==> src/rtl/float_argmin_reduce.sv <==
// -----------------------------------------------------------------------------
// float_argmin_reduce
//
// Streaming argmin over a vector of IEEE-754 single-precision floats. Elements
// arrive one at a time. The first element seeds the running minimum. Every
// later element is sent, with the current minimum, to an external less-than
// comparator. When the result comes back, the block updates the minimum and
// its zero-based index. After the last element, the block presents the
// minimum value and its position.
//
// Handshake rule (both streams): a transfer happens on a rising edge where
// valid && ready. Once valid is raised, the producer holds its data stable
// until that edge. in_ready and out_valid are decoded from the state register
// only, so neither has a combinational path from any input.
//
// Ports
//   clk          single clock, rising edge
//   reset        synchronous, active-low (0 = reset)
//   in_value     element value (IEEE-754 single)
//   in_valid     element present
//   in_last      element is the last of its vector
//   in_ready     block can accept an element
//   cmp_a        candidate, to comparator in1
//   cmp_b        current minimum, to comparator in2
//   cmp_valid    one-cycle compare request
//   cmp_q        comparator result (cmp_a < cmp_b)
//   cmp_q_valid  comparator result valid (latency 0 or more cycles)
//   out_value    minimum of the completed vector
//   out_index    zero-based position of the minimum
//   out_valid    result present
//   out_ready    consumer takes the result
//   dbg_state    current FSM state, for observation only
// -----------------------------------------------------------------------------
module float_argmin_reduce #(
  parameter int INDEX_WIDTH = 16
) (
  input  logic                   clk,
  input  logic                   reset,
  input  logic [31:0]            in_value,
  input  logic                   in_valid,
  input  logic                   in_last,
  output logic                   in_ready,
  output logic [31:0]            cmp_a,
  output logic [31:0]            cmp_b,
  output logic                   cmp_valid,
  input  logic                   cmp_q,
  input  logic                   cmp_q_valid,
  output logic [31:0]            out_value,
  output logic [INDEX_WIDTH-1:0] out_index,
  output logic                   out_valid,
  input  logic                   out_ready,
  output logic [1:0]             dbg_state
);

  typedef enum logic [1:0] {
    S_FIRST = 2'd0,  // waiting for the seed element of a vector
    S_NEXT  = 2'd1,  // waiting for the next candidate
    S_WAIT  = 2'd2,  // one compare outstanding, input stalled
    S_DONE  = 2'd3   // result presented, waiting for consumer
  } state_t;

  localparam logic [INDEX_WIDTH-1:0] IDX_ZERO = '0;
  localparam logic [INDEX_WIDTH-1:0] IDX_ONE  = {{(INDEX_WIDTH-1){1'b0}}, 1'b1};

  state_t                 state_q, state_d;
  logic [31:0]            min_q, min_d;
  logic [INDEX_WIDTH-1:0] min_idx_q, min_idx_d;
  logic [31:0]            cand_q, cand_d;
  logic                   cand_last_q, cand_last_d;
  // Index of the candidate now in flight. It is also the number of elements
  // consumed so far. It wraps modulo 2^INDEX_WIDTH.
  logic [INDEX_WIDTH-1:0] count_q, count_d;
  logic [31:0]            cmp_a_q, cmp_a_d;
  logic [31:0]            cmp_b_q, cmp_b_d;
  logic                   cmp_valid_q, cmp_valid_d;

  // ---------------------------------------------------------------------------
  // State and datapath registers
  // ---------------------------------------------------------------------------
  always_ff @(posedge clk) begin
    if (!reset) begin
      state_q     <= S_FIRST;
      min_q       <= '0;
      min_idx_q   <= '0;
      cand_q      <= '0;
      cand_last_q <= 1'b0;
      count_q     <= '0;
      cmp_a_q     <= '0;
      cmp_b_q     <= '0;
      cmp_valid_q <= 1'b0;
    end else begin
      state_q     <= state_d;
      min_q       <= min_d;
      min_idx_q   <= min_idx_d;
      cand_q      <= cand_d;
      cand_last_q <= cand_last_d;
      count_q     <= count_d;
      cmp_a_q     <= cmp_a_d;
      cmp_b_q     <= cmp_b_d;
      cmp_valid_q <= cmp_valid_d;
    end
  end

  // ---------------------------------------------------------------------------
  // Next-state and datapath update
  // ---------------------------------------------------------------------------
  always_comb begin
    state_d     = state_q;
    min_d       = min_q;
    min_idx_d   = min_idx_q;
    cand_d      = cand_q;
    cand_last_d = cand_last_q;
    count_d     = count_q;
    // The compare operands hold their values between requests. Only the
    // request strobe drops back to zero.
    cmp_a_d     = cmp_a_q;
    cmp_b_d     = cmp_b_q;
    cmp_valid_d = 1'b0;

    case (state_q)
      S_FIRST: begin
        // The seed element becomes the minimum outright. No compare is issued,
        // so a NaN seed is never replaced later: the comparator returns 0
        // whenever an operand is NaN.
        if (in_valid) begin
          min_d     = in_value;
          min_idx_d = IDX_ZERO;
          count_d   = IDX_ONE;
          state_d   = in_last ? S_DONE : S_NEXT;
        end
      end

      S_NEXT: begin
        if (in_valid) begin
          cand_d      = in_value;
          cand_last_d = in_last;
          cmp_valid_d = 1'b1;
          cmp_a_d     = in_value;
          cmp_b_d     = min_q;
          state_d     = S_WAIT;
        end
      end

      S_WAIT: begin
        // Results are consumed only in this state. A result that arrives
        // anywhere else is dropped, including one left over from before a
        // reset. The less-than is strict, so on a tie the earlier index stays.
        if (cmp_q_valid) begin
          if (cmp_q) begin
            min_d     = cand_q;
            min_idx_d = count_q;
          end
          count_d = count_q + IDX_ONE;
          state_d = cand_last_q ? S_DONE : S_NEXT;
        end
      end

      S_DONE: begin
        if (out_ready) begin
          state_d = S_FIRST;
        end
      end

      default: begin
        state_d = S_FIRST;
      end
    endcase
  end

  // ---------------------------------------------------------------------------
  // Outputs, all decoded from registers
  // ---------------------------------------------------------------------------
  assign in_ready  = (state_q == S_FIRST) || (state_q == S_NEXT);
  assign out_valid = (state_q == S_DONE);
  // min/min_idx do not change in S_DONE, so the result stays stable until it
  // is transferred.
  assign out_value = min_q;
  assign out_index = min_idx_q;
  assign cmp_a     = cmp_a_q;
  assign cmp_b     = cmp_b_q;
  assign cmp_valid = cmp_valid_q;
  assign dbg_state = state_q;

endmodule

==> config.mk <==
export PLATFORM = ihp-sg13g2
export DESIGN_NAME = float_argmin_reduce
export DESIGN_NICKNAME = d
export VERILOG_FILES = /design/src/rtl/float_argmin_reduce.sv
export SDC_FILE = /design/constraint.sdc
export NUM_CORES = 1
export LEC_CHECK = 0
export BUFFER_PORTS_ARGS = -buffer_cell sg13g2_buf_2
export CAP_MARGIN = 20
export CORE_ASPECT_RATIO = 0.75
export CORE_MARGIN = 25
export CORE_UTILIZATION = 59
export DETAILED_ROUTE_END_ITERATION = 10
export GPL_TIMING_DRIVEN = 0
export PLACE_DENSITY_LB_ADDON = 0.3
export SYNTH_ARGS = -nofsm -noshare
export SYNTH_HDL_FRONTEND = slang
export SYNTH_SLANG_ARGS = --single-unit
==> constraint.sdc <==
create_clock -name clk -period 3.29 [get_ports clk]
set_clock_uncertainty 0.1 [all_clocks]
set_input_delay 0.4935 -clock clk [delete_from_list [all_inputs] [get_ports clk]]
set_output_delay 0.4935 -clock clk [all_outputs]
set_load 0.02 [all_outputs]
# == After elaboration in Yosys (flattened, before gate mapping) ==
# Cells that the tools add are included.
# totals
register_bits,132
inputBits,39
out_inout_bits,117
elab_cells,44
# classes
addsub,1
n_eq_ne,8
muxes,19
n_reduce_logical,8
# op_table
cell,n
$mux W32,3
$mux W16,5
$pmux W16 S2,2
$pmux W32 S2,1
$add A16 B1 Y16 const B,1
$mux W2,6
$ne A2 B2 Y1 const B,4
$pmux W2 S4,1
$reduce_and A4 Y1,2
$eq A2 B2 Y1 const B,2
$reduce_and A2 Y1,2
$reduce_and A3 Y1,1
$eq A2 B1 Y1 const B,1
$logic_not A2 Y1,1
$ne A2 B1 Y1 const B,1
$reduce_bool A2 Y1,1
$logic_or A1 B1 Y1,1
$mux W1,1

# == Longest topological paths before layout ==
# Gate-level depths: netlist of the first run.
# logic_depth
word_depth,3
ltp_mapped,8

# == Least setup slack after synthesis of the first run ==
# No wires, ideal clock.
# synth_path
kind,input to register
start,input port cmp_q_valid
end,"register min_idx_q[0], in the netlist out_index[0]"
arrival_time_ns,1.282
setup_slack_ns,1.791
path_stages,8
path_buffers,4
cell_sequence,buf_2 mux2_2 buf_8 nand3_1 buf_2 buf_2 mux2_1 and2_1
# synth_via
elab_chain_cells,2
# synth_rtl
element,line,rtl
start: declaration,47,"input logic cmp_q_valid,"
$ne A2 B2 Y1 (no line),n/a,
$reduce_and A4 Y1 (no line),n/a,
end signal: assignment,94,min_idx_q <= min_idx_d;
end: declaration,67,"logic [INDEX_WIDTH-1:0] min_idx_q, min_idx_d;"
# Every way passes these cells.
# A chain may end at the register's enable or synchronous reset.

# == Final worst setup path of the first run ==
# layout_path
start,"register state_q[0], in the netlist dbg_state[0]"
end,output port out_valid
# layout_via
elab_chain_cells,1
# layout_rtl
element,line,rtl
start: declaration,65,"state_t state_q, state_d;"
start signal: assignment,92,state_q <= state_d;
$eq A2 B2 Y1,174,assign out_valid = (state_q == S_DONE);
end: declaration,50,"output logic out_valid,"
# Every way passes these cells.

==> results of run 1 <==
[through the flow]
stage               power [mW]  std cells  util (%)
floorplan                 2.57        779         -
global placement          2.70        932      73.4
detailed placement        2.74        981      75.3
CTS                       4.77       1034      83.4
global route              4.90       1035      83.4
finish                    4.77       1035      83.4
[power breakdown]
part,internal (mW),switching (mW)
Sequential,2.27,0.0365
Clock,1.44,0.591
Combinational,0.165,0.264
Total,3.88,0.891
[critical path, cell delays in order (launching register included)]
cell      delay [ps]
dfrbpq_1         180
buf_1            160
inv_1            100
buf_8            100
buf_1            140
nor2_1           110
buf_2            130
[cell usage in the layout (no fill, tap or decap), drive strengths merged, types with 3 or more instances in the layout]
cell    instances
nor2b          34
a21oi          73
dfrbpq        132
nor3           32
buf           312
and3            3
nor2           57
nand2          69
xor2            3
o21ai          14
inv            11
mux2           39
or2             3
or3             7
nand4           7
a21o            3
and2            7
a22oi          14
nand3          74
tiehi         132
[registers in the layout (all words and copies together), names as in the netlist]
| signal | cells |
|---|---|
| cand_last_q | 1 |
| cmp_a | 32 |
| cmp_b | 32 |
| cmp_valid | 1 |
| count_q | 16 |
| dbg_state | 2 |
| out_index | 16 |
| out_value | 32 |
[per-layer routing]
metal / share of wire [%] / global-route usage, % / vias to the layer above / wire, µm
Metal5: 0.020 / 0 / - / 6
Metal4: 4.1 / 0.410 / 3 / 1230
Metal3: 45 / 17.6 / 204 / 13400
Metal1: - / - / 2971 / -
Metal2: 51 / 26.8 / 2724 / 15000
[layout make-up]
cell class              instances  area, µm²
repair buffers                203       1750
fillers                       687       3100
inverters                       7       38.1
plain buffers                  60        543
multi-input cells             448       4350
flip-flops and latches        132       6470
tie cells                     132        958
clock buffers                  49       1500
clock inverters                 4       21.8
[how the worst max path moves through the flow]
stage | startpoint | to | slack, ps
2_1_floorplan | cmp_q_valid | out_index[0]$_SDFFE_PN0P_ | 1790
3_3_place_gp | cmp_q_valid | out_index[8]$_SDFFE_PN0P_ | 1640
5_1_grt | dbg_state[1]$_SDFFE_PN0P_ | cmp_a[29]$_SDFFE_PN0P_ | 1310
3_5_place_dp | in_valid | cmp_a[26]$_SDFFE_PN0P_ | 1390
6_report | dbg_state[0]$_SDFFE_PN0P_ | out_valid | 1420
4_1_cts | dbg_state[0]$_SDFFE_PN0P_ | out_valid | 1430
[logic make-up after synthesis]
group / Yosys count / share of synthesized area (%)
flops: 132 / 56.7
other cells: 1 / 0.0637
xor+xnor: 3 / 0.382
simple gates: 300 / 22.7
buf+inv: 67 / 5.09
mux: 39 / 6.22
compound gates: 106 / 8.84
==> flow_summary_export.csv, run 1 <==
group,metric,value,unit
routing,routed-via-count,5902,
logic_synthesis,register_bit_total_from_synthesis,132,
timing,grt_setup_unrepaired,"no",
die,floorplan.tapcells,0,
worst_hold_path,hold_path.startpoint,"cmp_b[3]$_SDFFE_PN0P_",
worst_hold_path,min_to,"cmp_b[3]$_SDFFE_PN0P_",
routing,number_of_remaining_drc_errors,0,
global_route,first_global_vias,6030,
routing,avgViaCountPerCell,5.70,
timing,final.min_clock_period,1870,ps
global_route,global_route_congestion_overflow_total,0,
worst_hold_path,hold_path_class,"flop to flop",
logic_synthesis,netlist.area_leader.share,56.7,%
clock_network,cts_root_buf,"buf_8",
clock_network,cts_setup_buffers,0,
logic_synthesis,post_synth_most_frequent_cells,"132 x dfrbpq_1, 74 x nand3_1, 73 x a21oi_1, 69 x nand2_1, 57 x nor2_1",
clock_network,path_clk_slew,30,ps
die,io_pins,156,
layout,share_of_cells_above_drive_strength_1,21.7,%
worst_setup_path,critical_path.reg2reg.startpoint,"dbg_state[1]$_SDFFE_PN0P_",
clock_network,clk-insertion-delay-late,360,ps
placement,placement.io_buffers,153,
logic_synthesis,syn_avg_cell_area,17.6,µm²
routing,dr.first_iter.drc_count,366,
worst_setup_path,worst-endpoint-arrival,1270,ps
worst_setup_path,required,2700,ps
clock_network,clock_tree.buffer_depth,3,
layout,post-route-cell-area,0.0156,mm²
die,die_w,211,µm
layout,design.final.nets,1072,
logic_synthesis,yosysSeqAreaShare,56.7,%
worst_setup_path,reg2reg_setup_slack,1450,ps
worst_setup_path,crit_fanout,8,
global_route,grt_antenna_before_repair,0,
timing,setup_tns,0,ps
timing,fmaxAchievable,0.536,GHz
timing,finalSetupViolCount,0,
power,leakage,319,nW
placement,placed_cell_area,0.0141,mm²
placement,gpl.final_weighted_congestion,0.557,
timing,timing.max_slew.rel_slack,84.0,%
worst_setup_path,crit_end_category,"output port",
logic_synthesis,synth_ff_type,"dfrbpq_1",
logic_synthesis,synthTopCellsByArea,"dfrbpq_1 57%, mux2_1 6.0%, nand3_1 5.9%",
die,core,0.0187,mm²
worst_setup_path,worst_r2r_path_depth,9,
clock_network,cts_num_sinks,132,
clock_network,number_of_resized_instances_in_the_post_cts_repair_step,0,
timing,finalHoldViolations,0,
timing,tightest_slew,402,ps
timing,max_slew_violations,0,
placement,pre_cts_slack,1390,ps
logic_synthesis,leading_area_contributor_after_synthesis,"dfrbpq_1",
power,irDropWorstVdd,8380,µV
layout,antenna_cells,0,
routing,routedWlPerCell,28.7,µm
worst_hold_path,worst_hold_path_cell_count,2,
die,fp.dieArea,0.0359,mm²
timing,hold_ws,194,ps
die,placementRows,31,
die,start_util,60.9,%
logic_synthesis,post_synth_instance_area,0.0114,mm²
clock_network,cts-buffers-inserted,49,
layout,area_growth,37.1,%
power,power.density,305,mW/mm²
die,fp.dieH,170,µm
logic_synthesis,synth_warnings,1,
timing,setup_slack,1420,ps
routing,total_length_of_routed_wires,29.7,mm
global_route,grtUsageTotal,10.9,%
logic_synthesis,postSynthCellCount,648,
outcome,run_status,"finished with violations",
global_route,grt_first_pass_wirelength,44.3,mm
worst_setup_path,crit_type,"flop to output port",
clock_network,cts_hold_repair.buffers,0,
placement,place_hpwl,22.8,mm
global_route,maximum_number_of_pins_on_one_net_before_global_route_repair,17,
worst_setup_path,worstReg2RegEnd,"out_index[9]$_SDFFE_PN0P_",
timing,finalCritPeriodShare,56.7,%
timing,fanout_violations,1,
routing,antenna_violating_nets_post_route,0,
routing,drtPass1Iterations,4,
logic_synthesis,top_count_cell_post_synth,"dfrbpq_1",
clock_network,tritoncts,"built",
logic_synthesis,yosys.cell_types.count,32,
clock_network,cts_htree_levels,5,
outcome,failing_checks,"max-fanout violations",
worst_setup_path,start_kind,"flop",
flow_run,timing.max_cap.violations,0,
Note: power is estimated with default switching activity, not from simulation.
==> inputs of run 2 (changes only) <==
--- a/config.mk
+++ b/config.mk
@@ -9,7 +9,7 @@
 export CAP_MARGIN = 20
 export CORE_ASPECT_RATIO = 0.75
 export CORE_MARGIN = 25
-export CORE_UTILIZATION = 59
+export CORE_UTILIZATION = 54
 export DETAILED_ROUTE_END_ITERATION = 10
 export GPL_TIMING_DRIVEN = 0
 export PLACE_DENSITY_LB_ADDON = 0.3
==> constraint.sdc (replaced) <==
create_clock -name clk -period 1.93 [get_ports clk]
set_clock_uncertainty 0.1 [all_clocks]
set_input_delay 0.2895 -clock clk [delete_from_list [all_inputs] [get_ports clk]]
set_output_delay 0.2895 -clock clk [all_outputs]
set_load 0.02 [all_outputs]
==> flow_summary_export.csv, run 2 (synthesis gave the netlist of run 1 again) <==
group,metric,value,unit
outcome,run_status,"finished with violations",
outcome,failing_checks,"max-fanout violations",
clock_network,path_clk_slew,20,ps
worst_hold_path,hold_path_class,"input port to flop",
global_route,grt_first_pass_wirelength,43.2,mm
worst_hold_path,hold_path.startpoint,"in_value[18]",
routing,number_of_remaining_drc_errors,0,
routing,routedWlPerCell,27.2,µm
worst_setup_path,reg2reg_setup_slack,140,ps
power,leakage,391,nW
power,internal_power,6.62,mW
worst_setup_path,crit_fanout,8,
worst_setup_path,crit_end,"out_value[16]$_SDFFE_PN0P_",
timing,grt_setup_unrepaired,"no",
die,placementRows,32,
routing,avgViaCountPerCell,5.38,
worst_setup_path,critical_path_start,"dbg_state[1]$_SDFFE_PN0P_",
clock_network,tritoncts,"built",
timing,fmaxAchievable,0.559,GHz
clock_network,cts_setup_buffers,0,
power,combPwrFrac,9.0,%
clock_network,clk-insertion-delay-late,360,ps
clock_network,cts_htree_levels,5,
power,clkPwrFrac,42.5,%
die,fp.dieH,176,µm
worst_setup_path,crit_type,"flop to flop",
routing,antenna_violating_nets_post_route,0,
timing,finalHoldViolations,0,
timing,finalCritPeriodShare,92.7,%
flow_run,timing.max_cap.violations,0,
worst_setup_path,critical_path.reg2reg.startpoint,"dbg_state[1]$_SDFFE_PN0P_",
power,seq_power_share,48.5,%
die,start_util,56.4,%
power,netSwitchingPower,1.49,mW
layout,fill_cells,859,
timing,final.min_clock_period,1790,ps
die,die_w,218,µm
power,power.density,516,mW/mm²
clock_network,cts_num_sinks,132,
timing,setup_tns,0,ps
timing,fanout_violations,1,
power,power.switching_fraction,18.3,%
worst_setup_path,worst_r2r_path_depth,10,
timing,finalSetupViolCount,0,
layout,share_of_cells_above_drive_strength_1,21.7,%
layout,design.final.nets,1078,
layout,mostFrequentLayoutCells,"165 x buf_2, 132 x dfrbpq_1, 132 x tiehi",
worst_setup_path,required,2060,ps
placement,place_hpwl,22.4,mm
clock_network,cts_root_buf,"buf_8",
routing,total_length_of_routed_wires,28.3,mm
worst_setup_path,worstReg2RegEnd,"out_value[16]$_SDFFE_PN0P_",
global_route,grtUsageTotal,9.92,%
timing,max_slew_violations,0,
worst_setup_path,start_kind,"flop",
die,fp.dieArea,0.0383,mm²
timing,tightest_slew,380,ps
timing,hold_ws,15.1,ps
worst_setup_path,crit_end_category,"flop",
power,p_total,8.11,mW
global_route,global_route_congestion_overflow_total,0,
clock_network,clock_tree.buffer_depth,3,
power,irDropWorstVdd,10100,µV
clock_network,cts-buffers-inserted,49,
global_route,first_global_vias,6050,
die,io_pins,156,
timing,timing.max_slew.rel_slack,84.8,%
routing,dr.first_iter.drc_count,252,
routing,routed-via-count,5602,
global_route,grt_antenna_before_repair,0,
layout,area_growth,38.0,%
placement,placement.io_buffers,153,
global_route,maximum_number_of_pins_on_one_net_before_global_route_repair,17,
worst_setup_path,worst-endpoint-arrival,1920,ps
placement,gpl.final_weighted_congestion,0.565,
layout,final_common_cell,"buf_2",
die,core,0.0202,mm²
routing,drtPass1Iterations,5,
die,floorplan.tapcells,0,
layout,antenna_cells,0,
[run 2: changes by cell type in the layout (fill, tap and decap cells not counted), sizes merged]
cell         change
dlygate4sd3      +6
[run 2: repair_timing]
action                                  in CTS  in global routing
endpoints found under the hold margin        4                  2
endpoints found under the setup margin       0                 15
gates resized for setup                      0                  1
hold buffers                                 4                  2
[run 2: power groups by stage]
stage               combinational [mW]  sequential (mW)  clock [mW]
global placement                 0.660             3.96           0
global route                     0.803             3.95        3.59
detailed placement               0.709             3.96           0
floorplan                        0.357             4.02           0
CTS                              0.721             3.94        3.46
finish                           0.729             3.94        3.44
[run 2: metrics by stage]
stage | setup slack [ps] | cell area, µm² | util [%] | instances
3_5_place_dp | 135 | 14100 | 69.8 | 982
2_1_floorplan | 635 | 12400 | - | 779
4_1_cts | 115 | 15700 | 77.7 | 1039
6_report | 141 | 15700 | 77.8 | 1041
5_1_grt | 12.2 | 15700 | 77.8 | 1041
3_3_place_gp | 447 | 13700 | 68.0 | 932
[run 2: cell type report]
cell class / count / area (µm²) / area share, %
sequential: 132 / 6470 / 41.1
multi-input combinational: 448 / 4350 / 27.6
timing repair buffer: 209 / 1850 / 11.8
clock buffer: 49 / 1500 / 9.56
tie: 132 / 958 / 6.09
buffer: 60 / 543 / 3.45
inverter: 7 / 38.1 / 0.242
clock inverter: 4 / 21.8 / 0.138
[run 2: worst max-delay path, stage by stage (launching register included)]
cell and delay, ps:
dfrbpq_1 190, buf_4 80, buf_1 140, nand2b_1 70
buf_2 100, buf_1 230, buf_2 180, buf_1 230
mux2_1 220, nor2_1 70, nor3_1 50
[run 2: how the worst min path moves through the flow]
| stage | slack [ps] | depth (start not counted) | to |
|---|---|---|---|
| detailed placement | 190 | 2 | cmp_b[0]$_SDFFE_PN0P_ |
| global placement | 190 | 2 | cmp_b[16]$_SDFFE_PN0P_ |
| finish | 20 | 3 | cmp_a[18]$_SDFFE_PN0P_ |
| CTS | 0.8 | 3 | cmp_a[29]$_SDFFE_PN0P_ |
| floorplan | 180 | 2 | cand_last_q$_SDFFE_PN0P_ |
| global route | 0.6 | 3 | cmp_a[23]$_SDFFE_PN0P_ |
[run 2: routing by layer]
metal   wire (µm)  up-vias  GRT usage, %
Metal5          0        -             0
Metal4        484        0             0
Metal3      14000       93          17.7
Metal2      13800     2513          22.5
Metal1          -     2996             -
==> inputs of run 3 (changes only) <==
--- a/config.mk
+++ b/config.mk
@@ -5,13 +5,11 @@
 export SDC_FILE = /design/constraint.sdc
 export NUM_CORES = 1
 export LEC_CHECK = 0
-export BUFFER_PORTS_ARGS = -buffer_cell sg13g2_buf_2
-export CAP_MARGIN = 20
+export BUFFER_PORTS_ARGS = -buffer_cell sg13g2_buf_4
 export CORE_ASPECT_RATIO = 0.75
 export CORE_MARGIN = 25
 export CORE_UTILIZATION = 54
 export DETAILED_ROUTE_END_ITERATION = 10
-export GPL_TIMING_DRIVEN = 0
 export PLACE_DENSITY_LB_ADDON = 0.3
 export SYNTH_ARGS = -nofsm -noshare
 export SYNTH_HDL_FRONTEND = slang
==> flow_summary_export.csv, run 3 (synthesis gave the netlist of run 1 again) <==
group,metric,value,unit
layout,area_growth,43.9,%
worst_setup_path,start_kind,"flop",
timing,final.min_clock_period,1610,ps
routing,routed-via-count,5797,
placement,place.detailed.instances,958,
power,irDropWorstVdd,8790,µV
layout,final_common_cell,"buf_4",
timing,finalHoldViolations,0,
die,core,0.0202,mm²
outcome,run_status,"finished with violations",
die,io_pins,156,
worst_setup_path,worst_r2r_path_depth,7,
timing,setup_tns,0,ps
routing,drtPass1Iterations,5,
timing,finalCritPeriodShare,83.6,%
die,die_w,218,µm
clock_network,cts_hold_repair.buffers,10,
timing,tightest_slew,440,ps
routing,dr.first_iter.drc_count,314,
clock_network,clk-insertion-delay-late,370,ps
global_route,first_global_vias,6038,
timing,timing.max_slew.rel_slack,82.5,%
clock_network,path_clk_slew,30,ps
die,floorplan.tapcells,0,
worst_hold_path,hold_path.startpoint,"in_value[12]",
routing,antenna_violating_nets_post_route,0,
timing,fanout_violations,1,
worst_hold_path,min_to,"cmp_a[12]$_SDFFE_PN0P_",
power,p_total,8.19,mW
timing,finalSetupViolCount,0,
placement,place_hpwl,22.0,mm
worst_setup_path,reg2reg_setup_slack,320,ps
worst_setup_path,critical_path.reg2reg.startpoint,"dbg_state[1]$_SDFFE_PN0P_",
die,fp.dieH,176,µm
clock_network,cts-buffers-inserted,49,
worst_setup_path,crit_end_category,"flop",
timing,grt_setup_unrepaired,"no",
global_route,global_route_congestion_overflow_total,0,
global_route,grt_antenna_before_repair,0,
worst_setup_path,cell_family_with_most_cp_delay,"buffers and inverters",
worst_setup_path,worst-endpoint-arrival,1760,ps
placement,gpl.final_weighted_congestion,0.567,
power,leakage,382,nW
layout,fill_cells,760,
worst_setup_path,critical-path-max-stage-delay,240,ps
global_route,grtUsageTotal,9.93,%
die,placementRows,32,
worst_setup_path,worstReg2RegEnd,"out_index[0]$_SDFFE_PN0P_",
clock_network,clock_tree.buffer_depth,3,
die,fp.dieArea,0.0383,mm²
timing,fmaxAchievable,0.620,GHz
clock_network,cts_setup_buffers,0,
global_route,maximum_number_of_pins_on_one_net_before_global_route_repair,17,
layout,multi_input_comb_area,0.00435,mm²
worst_setup_path,crit_path_cell_trace,"buf_1 -> mux2_2 -> nand3_1 -> buf_1 -> buf_1 -> mux2_1 -> and2_1",
global_route,grt_first_pass_wirelength,43.5,mm
worst_setup_path,crit_fanout,8,
layout,area.sequential,0.00647,mm²
placement,pre_cts_slack,365,ps
clock_network,cts_root_buf,"buf_8",
worst_setup_path,crit_type,"flop to flop",
routing,total_length_of_routed_wires,28.4,mm
worst_setup_path,buffers_and_inverters_on_the_worst_path,3,
worst_setup_path,required,2080,ps
outcome,failing_checks,"max-fanout violations",
clock_network,tritoncts,"built",
power,power.density,499,mW/mm²
worst_hold_path,worst_hold_path_cell_count,3,
layout,antenna_cells,0,
flow_run,timing.max_cap.violations,0,
layout,design.final.nets,1059,
worst_setup_path,crit_path_top_delay_cell,"mux2_2",
layout,share_of_cells_above_drive_strength_1,20.9,%
placement,placement.io_buffers,155,
routing,avgViaCountPerCell,5.67,
die,start_util,56.4,%
clock_network,cts_num_sinks,132,
routing,routedWlPerCell,27.7,µm
timing,setup_slack,317,ps
timing,max_slew_violations,0,
worst_setup_path,cp_most_frequent_cell,"buf_1",
routing,number_of_remaining_drc_errors,0,
layout,layoutNonFillerInstCount,1022,
clock_network,cts_htree_levels,5,
worst_hold_path,hold_path_class,"input port to flop",
layout,mostFrequentLayoutCells,"157 x buf_4, 132 x dfrbpq_1, 132 x tiehi",
clock_network,number_of_resized_instances_in_the_post_cts_repair_step,0,
==> run 3: cell count changes in the layout (fill, tap and decap cells not counted) <==
cell,before,now
buf_2,165,2
buf_4,3,157
buf_1,91,79
dlygate4sd3_1,6,11
buf_8,37,34
==> run 3: layer usage <==
layer	share of wire, %	up-vias	wire length [µm]	GRT usage, %
Metal1	-	2957	-	-
Metal4	2.6	0	724	0.219
Metal5	0	-	0	0
Metal3	46	136	13100	16.4
Metal2	51	2704	14500	23.9
==> run 3: worst max path at each step <==
stage,start,endpoint,slack (ps),cells past startpoint
after floorplan,cmp_q_valid,out_index[0]$_SDFFE_PN0P_,630,8
after global placement,in_valid,cmp_a[27]$_SDFFE_PN0P_,470,8
after detailed placement,in_valid,cmp_b[29]$_SDFFE_PN0P_,360,8
after CTS,dbg_state[1]$_SDFFE_PN0P_,out_index[0]$_SDFFE_PN0P_,330,7
after global routing,dbg_state[1]$_SDFFE_PN0P_,out_value[24]$_SDFFE_PN0P_,210,8
final,dbg_state[1]$_SDFFE_PN0P_,out_index[0]$_SDFFE_PN0P_,320,7
==> run 3: per-stage QoR <==
stage	utilization [%]	hold WS, ps	instance area [µm²]
after floorplan	-	176	12400
after global placement	72.8	187	14700
after detailed placement	72.8	195	14700
final	81.2	14.1	16400
after global routing	81.2	0.290	16400
after CTS	81.1	0.981	16400
==> run 3: worst min-delay path: cells and delay by family <==
| kind | cells | cell delay [ps] |
|---|---|---|
| compound gates | 1 | 50 |
| buf+inv | 1 | 60 |
| simple gates | 1 | 40 |
==> run 3: report_power, final <==
part	internal [mW]	switching (mW)	total [mW]
logic	0.340	0.418	0.759
clock network	2.46	1.02	3.48
registers	3.87	0.0789	3.95
total	6.67	1.52	8.19
==> run 3: area by class of cell <==
cell class,instances,share of cell area (%)
inverters,7,0.232
flip-flops and latches,132,39.4
repair buffers,250,18.7
clock inverters,4,0.133
clock buffers,49,9.17
tie cells,132,5.84
multi-input cells,448,26.5
